===== src/rtl/full_st0_error_buffer_if.sv =====
// full_st0_error_buffer_if: write strobe, readout request and tap handshake bundle
interface full_st0_error_buffer_if #(parameter int WIDTH = 32);
    logic             error_valid;
    logic [WIDTH-1:0] error_value;
    logic [1:0]       error_phase;
    logic [31:0]      error_sub_address;
    logic             rd_start;
    logic [1:0]       rd_phase;
    logic             tap_error_rdy;
    logic [WIDTH-1:0] tap_error;
    logic             tap_error_vld;
    logic             tap_error_fst;
    logic             tap_error_lst;
    logic             rd_busy;
    logic [1:0]       err_flags;
    modport master (
        output error_valid, error_value, error_phase, error_sub_address, rd_start, rd_phase, tap_error_rdy,
        input  tap_error, tap_error_vld, tap_error_fst, tap_error_lst, rd_busy, err_flags
    );
    modport slave (
        input  error_valid, error_value, error_phase, error_sub_address, rd_start, rd_phase, tap_error_rdy,
        output tap_error, tap_error_vld, tap_error_fst, tap_error_lst, rd_busy, err_flags
    );
endinterface


===== src/rtl/full_st0_error_buffer.sv =====
// full_st0_error_buffer: phase-banked stage-0 error store with a stallable per-bank readout
module full_st0_error_buffer #(
    parameter int WIDTH  = 32,
    parameter int DEPTH  = 6,
    parameter int PHASES = 4
) (
    input logic clk,
    input logic reset,
    full_st0_error_buffer_if.slave bus
);
    localparam int IW = (DEPTH > 1) ? $clog2(DEPTH) : 1;
    typedef enum logic {IDLE, READ} state_t;
    state_t state, state_n;
    logic [IW-1:0] rd_idx, rd_idx_n;
    logic [1:0] ph, ph_n, flags;
    logic [WIDTH-1:0] mem [PHASES][DEPTH];
    logic wr_ok, hs, last;
    assign wr_ok = bus.error_sub_address < DEPTH;
    assign hs    = state == READ && bus.tap_error_rdy;
    assign last  = rd_idx == IW'(DEPTH - 1);
    always_ff @(posedge clk)
        if (!reset && bus.error_valid && wr_ok)
            mem[bus.error_phase][bus.error_sub_address[IW-1:0]] <= bus.error_value;
    always_ff @(posedge clk)
        if (reset) begin
            state  <= IDLE;
            rd_idx <= '0;
            ph     <= '0;
            flags  <= '0;
        end else begin
            state  <= state_n;
            rd_idx <= rd_idx_n;
            ph     <= ph_n;
            flags  <= flags | {bus.rd_start && state == READ, bus.error_valid && !wr_ok};
        end
    always_comb begin
        state_n  = state;
        rd_idx_n = rd_idx;
        ph_n     = ph;
        if (state == IDLE && bus.rd_start) begin
            state_n  = READ;
            rd_idx_n = '0;
            ph_n     = bus.rd_phase;
        end else if (hs) begin
            state_n  = last ? IDLE : READ;
            rd_idx_n = last ? '0 : rd_idx + 1'b1;
        end
    end
    assign bus.rd_busy       = state == READ;
    assign bus.tap_error_vld = state == READ;
    assign bus.tap_error     = mem[ph][rd_idx];
    assign bus.tap_error_fst = state == READ && rd_idx == '0;
    assign bus.tap_error_lst = state == READ && last;
    assign bus.err_flags     = flags;
endmodule


===== src/flat_wrapper.sv =====
// flat-port wrapper written by rule: the top's interface ports become plain ports
module full_st0_error_buffer_flat 
#(
    parameter int WIDTH  = 32,
    parameter int DEPTH  = 6,
    parameter int PHASES = 4
)
  (clk, reset, bus_error_valid, bus_error_value, bus_error_phase, bus_error_sub_address, bus_rd_start, bus_rd_phase, bus_tap_error_rdy, bus_tap_error, bus_tap_error_vld, bus_tap_error_fst, bus_tap_error_lst, bus_rd_busy, bus_err_flags);
  full_st0_error_buffer_if #(.WIDTH(WIDTH)) bus_i ();
  input logic clk;
  input logic reset;
  input wire logic [$bits(bus_i.error_valid)-1:0] bus_error_valid;
  input wire logic [$bits(bus_i.error_value)-1:0] bus_error_value;
  input wire logic [$bits(bus_i.error_phase)-1:0] bus_error_phase;
  input wire logic [$bits(bus_i.error_sub_address)-1:0] bus_error_sub_address;
  input wire logic [$bits(bus_i.rd_start)-1:0] bus_rd_start;
  input wire logic [$bits(bus_i.rd_phase)-1:0] bus_rd_phase;
  input wire logic [$bits(bus_i.tap_error_rdy)-1:0] bus_tap_error_rdy;
  output wire logic [$bits(bus_i.tap_error)-1:0] bus_tap_error;
  output wire logic [$bits(bus_i.tap_error_vld)-1:0] bus_tap_error_vld;
  output wire logic [$bits(bus_i.tap_error_fst)-1:0] bus_tap_error_fst;
  output wire logic [$bits(bus_i.tap_error_lst)-1:0] bus_tap_error_lst;
  output wire logic [$bits(bus_i.rd_busy)-1:0] bus_rd_busy;
  output wire logic [$bits(bus_i.err_flags)-1:0] bus_err_flags;
  assign bus_i.error_valid = bus_error_valid;
  assign bus_i.error_value = bus_error_value;
  assign bus_i.error_phase = bus_error_phase;
  assign bus_i.error_sub_address = bus_error_sub_address;
  assign bus_i.rd_start = bus_rd_start;
  assign bus_i.rd_phase = bus_rd_phase;
  assign bus_i.tap_error_rdy = bus_tap_error_rdy;
  assign bus_tap_error = bus_i.tap_error;
  assign bus_tap_error_vld = bus_i.tap_error_vld;
  assign bus_tap_error_fst = bus_i.tap_error_fst;
  assign bus_tap_error_lst = bus_i.tap_error_lst;
  assign bus_rd_busy = bus_i.rd_busy;
  assign bus_err_flags = bus_i.err_flags;
  full_st0_error_buffer #(.WIDTH(WIDTH), .DEPTH(DEPTH), .PHASES(PHASES)) u_core (.clk(clk), .reset(reset), .bus(bus_i));
endmodule

===== config.mk =====
export PLATFORM = ihp-sg13g2
export DESIGN_NAME = full_st0_error_buffer_flat
export DESIGN_NICKNAME = d
export VERILOG_FILES = /design/src/rtl/full_st0_error_buffer_if.sv /design/src/rtl/full_st0_error_buffer.sv /design/src/flat_wrapper.sv
export SDC_FILE = /design/constraint.sdc
export NUM_CORES = 1
export LEC_CHECK = 0
export ABC_AREA = 1
export BUFFER_PORTS_ARGS = -buffer_cell sg13g2_buf_2
export CORE_ASPECT_RATIO = 1.75
export CORE_MARGIN = 24
export CORE_UTILIZATION = 60
export DETAILED_ROUTE_END_ITERATION = 7
export GPL_ROUTABILITY_DRIVEN = 0
export PLACE_DENSITY = 0.83
export SKIP_CTS_REPAIR_TIMING = 1
export SYNTH_ARGS = -nofsm -noshare
export SYNTH_HDL_FRONTEND = slang
export SYNTH_SLANG_ARGS = --single-unit

===== constraint.sdc =====
create_clock -name clk -period 2.65 [get_ports clk]
set_input_delay 0.53 -clock clk [delete_from_list [all_inputs] [get_ports clk]]
set_output_delay 0.53 -clock clk [all_outputs]
set_load 0.02 [all_outputs]

==> results_dict.tcl, run 1 <==
set metrics [dict create \
    max-cap-violations 0 \
    synthesis.area_um2 78800 \
    worst_slew_margin_rel_pct 80.4 \
    yosysWarnings 1 \
    firstDrtPassIters 6 \
    ys_seq_elements 778 \
    violations "max-fanout violations" \
    globalRouteOverflowTotal 0 \
    cts_tree "done" \
    grt.total_usage_pct 14.6 \
    initial_utilization_pct 60.5 \
    grt_pass1_wl_um 285000 \
    post_synth_num_cell_types 24 \
    outcome "finished, violations left" \
    coreArea_um2 130000 \
    setup_skew_after_layout_ps 6.53 \
    port_buffers 110 \
    cpLargestDelayFamily "buffers and inverters" \
    grt.metal2_usage_pct 37.2 \
    cts_root_buf "sg13g2_buf_16" \
    clk-insertion-delay-late_ps 350 \
    critPathMostFrequentCell "sg13g2_buf_2" \
    fmaxAchievable_ghz 0.401 \
    r2r_setup_slack_ps 1240 \
    worst_r2r_startpoint "u_core.rd_idx[2]$_SDFFE_PP0P_" \
    report.power.total_mw 28.0 \
    die_w_um 322 \
    gr-max-usage-layer "Metal2" \
    ratio_of_cells_with_drive_above_1_in_the_final_layout_pct 7.28 \
    whs_endpoint "u_core.bus.err_flags[1]$_SDFF_PP0_" \
    n_antenna_cell 0 \
    globalRoutemetal3Util_pct 20.7 \
    ir_worst_vdd_v 0.0240 \
    timing.critical_path.slowest_cell_delay_ps 250 \
    period_minus_slack_ps 2500 \
    pwr_density_cell_nw_per_um2 316 \
    rsz0062_at_grt "yes" \
    vias 40278 \
    postRouteAntennaNets 0 \
    timing.final.setup_violations 0 \
    worst_ep_arrival_time_ps 1970 \
    cells_traversed_along_the_worst_timing_path "buf_2 -> buf_1 -> buf_4 -> buf_1 -> buf_2 -> a21oi_1 -> a221oi_1 -> nor3_1 -> a21oi_1 -> buf_2" \
    io_pins 111 \
    first_global_vias 37084 \
    slew_violations 0 \
    grt.metal4_usage_pct 2.14 \
    design.final.nets 6462 \
    die-height_um 527 \
    leakage_nw 3090 \
    pin_count_of_the_biggest_net_entering_global_routing 17 \
    critPathRequiredTime_ps 2120 \
    tapcell.inserted 0 \
    synth.avg_cell_area_um2 15.4 \
    finalSetupTns_ps 0 \
    placedInstanceArea_um2 82500 \
    routed_wirelength_um 194000 \
    htreeDepth 4 \
    antenna_found_initial 0 \
    clock_sink_count 778 \
    cts_max_path_buffers 3 \
    design_area_um2 88600 \
    drv_fanout 1 \
    detail_route.drc_violations 0 \
    avgViaCountPerCell 6.29 \
    dpl.hpwl_um 146000 \
    detailedRoute.firstIterationViolations 3694 \
    worst_pin_slew_ps 491 \
    hold_path.class "flop to flop" \
    hold_depth 2 \
    path_buf_inv 6 \
    final_period_util_pct 94.2 \
    synth.yosys.seq_area_share_pct 48.4 \
    min_from "u_core.bus.err_flags[1]$_SDFF_PP0_" \
    num_rows 126 \
    layout.cells.most_common "sg13g2_nand2_1" \
    finalHoldViolations 0 \
    critical-path-slowest-cell "sg13g2_dfrbpq_2" \
    netlist_instances 5115 \
    cp_max_fo 8 \
    critical_path.endpoint_type "primary output" \
    routed_wire_length_per_instance_um 30.3 \
    path_clk_slew_ps 30 \
    most-common-layout-cells "sg13g2_nand2_1 (1662), sg13g2_nand3_1 (928), sg13g2_tiehi (778)" \
    r2r_cells 6 \
    crit_path_start_kind "flop" \
    area_growth_syn_to_layout_pct 12.4 \
    critical_path_class "flop to primary output" \
    cts_buffers 115 \
    r2r_end "u_core.bus.rd_busy$_SDFFE_PP0P_" \
    floorplan.die_area_um2 170000 \
]
worst reg2reg max path, stage by stage (launching register included):
cell	delay, ps
sg13g2_dfrbpq_1	240
sg13g2_inv_1	250
sg13g2_buf_4	240
sg13g2_buf_2	210
sg13g2_buf_1	140
sg13g2_nor2_1	60
sg13g2_a221oi_1	120
cell usage after synthesis:
cell,number,share of area (%)
sg13g2_nor2_1,86,0.79
sg13g2_nand2_2,10,0.14
sg13g2_a221oi_1,20,0.37
sg13g2_nand2_1,1662,15
sg13g2_nor2b_2,6,0.097
sg13g2_a21oi_1,324,3.7
sg13g2_o21ai_1,196,2.3
sg13g2_nor2b_1,50,0.58
sg13g2_a22oi_1,45,0.62
sg13g2_buf_8,81,2.4
sg13g2_tiehi,1,0.0092
sg13g2_nor2_2,19,0.26
sg13g2_nand4_1,24,0.33
sg13g2_inv_1,131,0.90
sg13g2_and3_1,19,0.31
sg13g2_nand3_1,928,11
sg13g2_inv_2,1,0.0092
sg13g2_buf_2,84,0.97
sg13g2_nor3_1,54,0.62
sg13g2_buf_4,191,3.5
sg13g2_nand2b_1,222,2.6
sg13g2_buf_1,111,1.0
sg13g2_dfrbpq_1,778,48
sg13g2_buf_16,72,4.1
how the worst max path moves through the flow:
stage / cells after the start / end / from / slack, ps
2_1_floorplan: 12 / u_core.mem[0][128]$_DFFE_PP_ / bus_error_sub_address[16] / 1100
3_3_place_gp: 9 / u_core.mem[2][56]$_DFFE_PP_ / bus_error_phase[1] / 240
3_5_place_dp: 13 / bus_tap_error[13] / flop / 140
4_1_cts: 13 / bus_tap_error[13] / flop / -260
5_1_grt: 13 / bus_tap_error[13] / flop / -20
6_report: 10 / bus_tap_error[13] / flop / 150
cell families after synthesis:
logic type / after synthesis / synth area share (%)
other: 1 / 0.00921
AOI/OAI and AO/OA: 585 / 6.97
buffers and inverters: 671 / 13.0
DFF: 778 / 48.4
and+or+nand+nor: 3080 / 31.7
flip-flops by register name (all words and copies together), names as in the netlist, named ones only:
name                  cells
u_core.bus.rd_busy        1
u_core.mem              768
u_core.rd_idx             3
u_core.ph                 2
u_core.bus.err_flags      2
where the power goes:
group | internal (mW) | switching (mW)
registers | 15.9 | 0.00576
clock network | 7.11 | 3.65
logic | 0.349 | 0.992
layer usage:
| metal | up-vias | routed length [um] |
|---|---|---|
| Metal1 | 19125 | - |
| Metal3 | 2787 | 77700 |
| Metal2 | 18306 | 92600 |
| Metal4 | 60 | 23500 |
| Metal5 | - | 453 |
cell type report:
type,instances,area (um^2)
Tie cell,778,5650
Inverter,132,726
Multi-Input combinational cell,3665,30500
Timing Repair Buffer,919,7670
Sequential cell,778,38100
Fill cell,6299,41800
Clock buffer,130,5900
per-stage QoR:
step	std cells	setup slack [ps]	hold WS, ps	utilization (%)
detailed placement	6270	140	276	63.3
CTS	6400	-260	241	67.8
floorplan	5892	1100	262	-
global route	6402	-24.2	236	68.0
global placement	6266	244	273	63.3
finish	6402	154	281	68.0
(Power assumes the default switching activity.)
==> run 2, diff against run 1 <==
==> constraint.sdc (replaced) <==
create_clock -name clk -period 2.3 [get_ports clk]
set_input_delay 0.46 -clock clk [delete_from_list [all_inputs] [get_ports clk]]
set_output_delay 0.46 -clock clk [all_outputs]
set_load 0.02 [all_outputs]
==> run 2 against run 1 <==
  * The flow still finishes with violations (max-fanout violations)
  * Non-clock buffer count rose by 22
  * Clock skew rose by 9.4 ps
  * Routed wire length rose by 1.6%
  * Sequential power rose by 15%
  * Critical path type unchanged
==> results_dict.tcl, run 2 (synthesis gave the netlist of run 1 again) <==
set metrics [dict create \
    worst_slew_margin_rel_pct 82.8 \
    most-common-layout-cells "sg13g2_nand2_1 (1661), sg13g2_nand3_1 (928), sg13g2_tiehi (778)" \
    fmaxAchievable_ghz 0.462 \
    rsz0062_at_grt "yes" \
    outcome "finished, violations left" \
    design_area_um2 90400 \
    r2r_cells 5 \
    dpl.hpwl_um 145000 \
    floorplan.die_area_um2 170000 \
    cts_root_buf "sg13g2_buf_16" \
    detail_route.drc_violations 0 \
    layout.cells.most_common "sg13g2_nand2_1" \
    final_period_util_pct 94.2 \
    critical_path.endpoint_type "primary output" \
    r2r_setup_slack_ps 1280 \
    r2r_end "u_core.bus.rd_busy$_SDFFE_PP0P_" \
    postRouteAntennaNets 0 \
    drv_fanout 1 \
    grt_pass1_wl_um 289000 \
    pwr-share-seq_pct 56.5 \
    internal_power_mw 27.0 \
    grt.total_usage_pct 14.7 \
    htreeDepth 4 \
    p_sw_mw 5.41 \
    critPathRequiredTime_ps 1840 \
    critical_path_class "flop to primary output" \
    max-cap-violations 0 \
    worst_r2r_startpoint "u_core.rd_idx[2]$_SDFFE_PP0P_" \
    vias 40891 \
    cts_max_path_buffers 3 \
    post-place-ws_ps 26.4 \
    tapcell.inserted 0 \
    die-height_um 527 \
    first_global_vias 37506 \
    slew_violations 0 \
    worst_ep_arrival_time_ps 1710 \
    clk-insertion-delay-late_ps 360 \
    io_pins 111 \
    area_growth_syn_to_layout_pct 14.6 \
    timing.final.setup_violations 0 \
    violations "max-fanout violations" \
    cts_tree "done" \
    endpoint "bus_tap_error[22]" \
    antenna_found_initial 2 \
    avgViaCountPerCell 6.36 \
    ir_worst_vdd_v 0.0196 \
    pwr_density_cell_nw_per_um2 359 \
    power.clock.fraction_pct 38.3 \
    leakage_nw 3070 \
    routed_wire_length_per_instance_um 30.7 \
    largest_register_ff_count 768 \
    die_w_um 322 \
    swShare_pct 16.7 \
    ratio_of_cells_with_drive_above_1_in_the_final_layout_pct 10.4 \
    power.combinational.fraction_pct 5.2 \
    crit_path_start_kind "flop" \
    routed_wirelength_um 197000 \
    placedInstanceArea_um2 83100 \
    coreArea_um2 130000 \
    path_clk_slew_ps 30 \
    clock_sink_count 778 \
    cp_max_fo 8 \
    pin_count_of_the_biggest_net_entering_global_routing 17 \
    period_minus_slack_ps 2170 \
    report.power.total_mw 32.4 \
    setup_skew_after_layout_ps 16.0 \
    hold_path.class "input port to flop" \
    setup_slack_ps 134 \
    globalRouteOverflowTotal 0 \
    firstDrtPassIters 5 \
    num_rows 126 \
    worst_pin_slew_ps 432 \
    cts_buffers 115 \
    finalHoldViolations 0 \
    initial_utilization_pct 60.5 \
    port_buffers 110 \
    detailedRoute.firstIterationViolations 3855 \
    design.final.nets 6484 \
]
run 2: layout make-up:
class                      instances  area, um^2
fill                            6008       40000
inverter                         132         735
clock buffer                     130        5900
tie                              778        5650
multi-input combinational       3665       30800
sequential                       778       38100
timing repair buffer             941        9190
antenna                            1        5.44
run 2: layer usage:
layer | global-route usage (%) | wire [um] | up-vias
Metal5 | 0.0284 | 309 | -
Metal2 | 38.1 | 94900 | 18658
Metal1 | - | - | 19167
Metal4 | 1.68 | 24100 | 46
Metal3 | 20.8 | 78100 | 3020
run 2: worst min path at each step:
stage / endpoint / slack, ps / from / depth (start not counted)
floorplan: u_core.mem[0][102]$_DFFE_PP_ / 260 / u_core.mem[0][102]$_DFFE_PP_ / 2
global placement: u_core.mem[3][165]$_DFFE_PP_ / 270 / u_core.mem[3][165]$_DFFE_PP_ / 2
detailed placement: u_core.bus.err_flags[1]$_SDFF_PP0_ / 280 / u_core.bus.err_flags[1]$_SDFF_PP0_ / 2
CTS: u_core.bus.rd_busy$_SDFFE_PP0P_ / 190 / reset / 2
global route: u_core.bus.rd_busy$_SDFFE_PP0P_ / 170 / reset / 2
finish: u_core.bus.rd_busy$_SDFFE_PP0P_ / 260 / reset / 2
run 2: worst max-delay path: stages (launching register included):
cell	delay, ps
sg13g2_dfrbpq_2	220
sg13g2_buf_8	110
sg13g2_buf_4	110
sg13g2_buf_4	110
sg13g2_buf_4	120
sg13g2_buf_4	120
sg13g2_nand2_1	70
sg13g2_a21oi_2	80
sg13g2_a22oi_1	90
sg13g2_a22oi_1	160
sg13g2_buf_2	160
run 2: stage by stage:
stage	hold WS, ps	utilization (%)	TNS, ps	std cells
floorplan	262	-	0	5892
global placement	273	63.8	0	6293
detailed placement	275	63.8	0	6293
CTS	194	68.3	-5500	6423
global route	171	69.3	-235	6425
finish	256	69.3	0	6425
run 2: power groups by stage:
stage / logic [mW] / clock network [mW] / registers [mW]
after floorplan: 0.982 / 0 / 18.5
after global placement: 1.45 / 0 / 18.5
after detailed placement: 1.46 / 0 / 18.5
after CTS: 1.48 / 12.3 / 18.3
after global routing: 1.82 / 12.8 / 18.3
final: 1.69 / 12.4 / 18.3
==> run 3, diff against run 2 <==
--- a/config.mk
+++ b/config.mk
@@ -8,8 +8,9 @@
 export ABC_AREA = 1
 export BUFFER_PORTS_ARGS = -buffer_cell sg13g2_buf_2
 export CORE_ASPECT_RATIO = 1.75
-export CORE_MARGIN = 24
+export CORE_MARGIN = 35
 export CORE_UTILIZATION = 60
+export CTS_CLUSTER_SIZE = 6
 export DETAILED_ROUTE_END_ITERATION = 7
 export GPL_ROUTABILITY_DRIVEN = 0
 export PLACE_DENSITY = 0.83
==> run 3 against run 2 <==
  * The run still ends with max-fanout violations unresolved
  * Non-clock buffer count grew 1
  * Hold slack lost 36 ps
  * Worst setup slack lost 59 ps
  * Via count grew 2.7%
  * Clock power grew 32%
  * Count of clock-buffer cells in the layout grew 51
  * Power grew 13%
  * Largest power group unchanged
  * Sequential cell count is the same
  * Combinational power grew 7%
  * Final cell count grew 0.81%
  * Register-to-register slack lost 180 ps
  * Critical endpoint is now bus_tap_error[5]
==> results_dict.tcl, run 3 (synthesis gave the netlist of run 1 again) <==
set metrics [dict create \
    outcome "finished, violations left" \
    violations "max-fanout violations" \
    final_period_util_pct 96.7 \
    pwr-share-seq_pct 50.3 \
    critPathRequiredTime_ps 1840 \
    post-place-ws_ps 37.3 \
    worst_ep_arrival_time_ps 1770 \
    crit_path_start_kind "flop" \
    grt.total_usage_pct 13.5 \
    globalRouteOverflowTotal 0 \
    vias 41996 \
    leakage_nw 3030 \
    power.clock.fraction_pct 44.8 \
    worst_pin_slew_ps 358 \
    hold_depth 2 \
    r2r_setup_slack_ps 1100 \
    detailedRoute.firstIterationViolations 4207 \
    setup_skew_after_layout_ps 4.72 \
    cp_max_fo 8 \
    finish.utilization_pct 71.5 \
    timing.critical_path.slowest_cell_delay_ps 240 \
    r2r_cells 5 \
    cts_buffers 179 \
    metal3WireLength_um 79700 \
    floorplan.die_area_um2 189000 \
    critPathMostFrequentCell "sg13g2_buf_8" \
    fmaxAchievable_ghz 0.449 \
    hold_path.class "input port to flop" \
    layout.cells.most_common "sg13g2_nand2_1" \
    tapcell.inserted 0 \
    cells_traversed_along_the_worst_timing_path "inv_4 -> buf_8 -> buf_8 -> buf_8 -> buf_1 -> nand3_1 -> a21oi_2 -> nor3_2 -> a21oi_2 -> buf_8" \
    coreArea_um2 130000 \
    routedLengthmetal2_um 96500 \
    postRouteAntennaNets 0 \
    rsz0062_at_grt "yes" \
    n_antenna_cell 0 \
    power.combinational.fraction_pct 4.9 \
    clock_sink_count 778 \
    most-common-layout-cells "sg13g2_nand2_1 (1660), sg13g2_nand3_1 (928), sg13g2_tiehi (778)" \
    cts_root_buf "sg13g2_buf_16" \
    whs_endpoint "u_core.bus.err_flags[1]$_SDFF_PP0_" \
    cts_max_path_buffers 4 \
    critical_path_class "flop to primary output" \
    critical-path-slowest-cell "sg13g2_dfrbpq_2" \
    avgViaCountPerCell 6.48 \
    setup_slack_ps 74.9 \
    first_global_vias 37648 \
    num_rows 126 \
    ratio_of_cells_with_drive_above_1_in_the_final_layout_pct 11.4 \
    die_w_um 344 \
    fillCellCount 5565 \
    pin_count_of_the_biggest_net_entering_global_routing 17 \
    antenna_found_initial 2 \
    worst_slew_margin_rel_pct 85.7 \
    design_area_um2 93200 \
    firstDrtPassIters 5 \
    routed_wire_length_per_instance_um 32.0 \
    initial_utilization_pct 60.5 \
    swShare_pct 16.9 \
    die-height_um 549 \
    metal4_length_um 30300 \
    r2r_end "u_core.bus.rd_busy$_SDFFE_PP0P_" \
    cts_tree "done" \
    port_buffers 110 \
    internal_power_mw 30.4 \
    period_minus_slack_ps 2230 \
    slew_violations 0 \
    finalHoldViolations 0 \
    critical_path.endpoint_type "primary output" \
    detail_route.drc_violations 0 \
    htreeDepth 5 \
    pwr_density_cell_nw_per_um2 392 \
    grt_pass1_wl_um 295000 \
    ir_worst_vdd_v 0.0134 \
    io_pins 111 \
    largest_register_ff_count 768 \
    path_clk_slew_ps 20 \
    clk-insertion-delay-late_ps 390 \
    p_sw_mw 6.16 \
    placedInstanceArea_um2 83000 \
    dpl.hpwl_um 148000 \
    max-cap-violations 0 \
    timing.final.setup_violations 0 \
    routed_wirelength_um 207000 \
    worst_r2r_startpoint "u_core.rd_idx[2]$_SDFFE_PP0P_" \
    area_growth_syn_to_layout_pct 18.2 \
    drv_fanout 1 \
    design.final.nets 6549 \
    min_from "reset" \
]
-- run 3: cell types whose count changed in the layout (fill, tap and decap cells not counted), sizes merged --
cell / before / now
antennanp: 1 / 0
buf: 1071 / 1123
inv: 132 / 133
-- run 3: per-stage QoR --
stage | total power [mW] | TNS (ps) | std cells | hold slack, ps
3_3_place_gp | 20.0 | 0 | 6287 | 272
3_5_place_dp | 20.0 | 0 | 6289 | 275
2_1_floorplan | 19.5 | 0 | 5892 | 262
5_1_grt | 37.1 | -1460 | 6477 | 121
4_1_cts | 36.1 | -7290 | 6471 | 142
6_report | 36.5 | 0 | 6477 | 220
-- run 3: power by group through the flow --
stage	logic [mW]	clock network [mW]	registers [mW]
5_1_grt	1.93	16.8	18.4
3_5_place_dp	1.49	0	18.5
2_1_floorplan	0.982	0	18.5
6_report	1.80	16.4	18.4
4_1_cts	1.51	16.3	18.4
3_3_place_gp	1.46	0	18.5
-- run 3: layout make-up --
type                    count  area [um^2]  share of cell area [%]
flip-flops and latches    778        38100                    40.9
multi-input cells        3665        30900                    33.1
repair buffers            942         9590                    10.3
clock buffers             181         8210                    8.81
tie cells                 778         5650                    6.06
inverters                 132          742                   0.797
clock inverters             1         7.26                 0.00779
-- run 3: worst max path at each step --
| stage | from | endpoint | slack, ps | depth (start not counted) |
|---|---|---|---|---|
| 2_1_floorplan | bus_error_sub_address[16] | u_core.mem[0][128]$_DFFE_PP_ | 820 | 12 |
| 3_3_place_gp | u_core.rd_idx[1]$_SDFFE_PP0P_ | bus_tap_error[30] | 30 | 8 |
| 3_5_place_dp | u_core.rd_idx[1]$_SDFFE_PP0P_ | bus_tap_error[30] | 40 | 8 |
| 4_1_cts | u_core.rd_idx[1]$_SDFFE_PP0P_ | bus_tap_error[30] | -450 | 8 |
| 5_1_grt | flop | bus_tap_error[2] | -110 | 9 |
| 6_report | flop | bus_tap_error[5] | 70 | 10 |
-- run 3: layer usage --
layer   vias up  part of all wire (%)  GRT usage, %
Metal1    19317                     -             -
Metal2    19155                    47          34.3
Metal3     3459                    38          18.8
Metal4       65                    15          2.53
Metal5        -                  0.32        0.0508
-- run 3: critical path: cells and delay by family (launching register included) --
kind	cells	cell delay, ps
compound gates	2	280
flops	1	240
buf+inv	6	600
simple gates	2	250
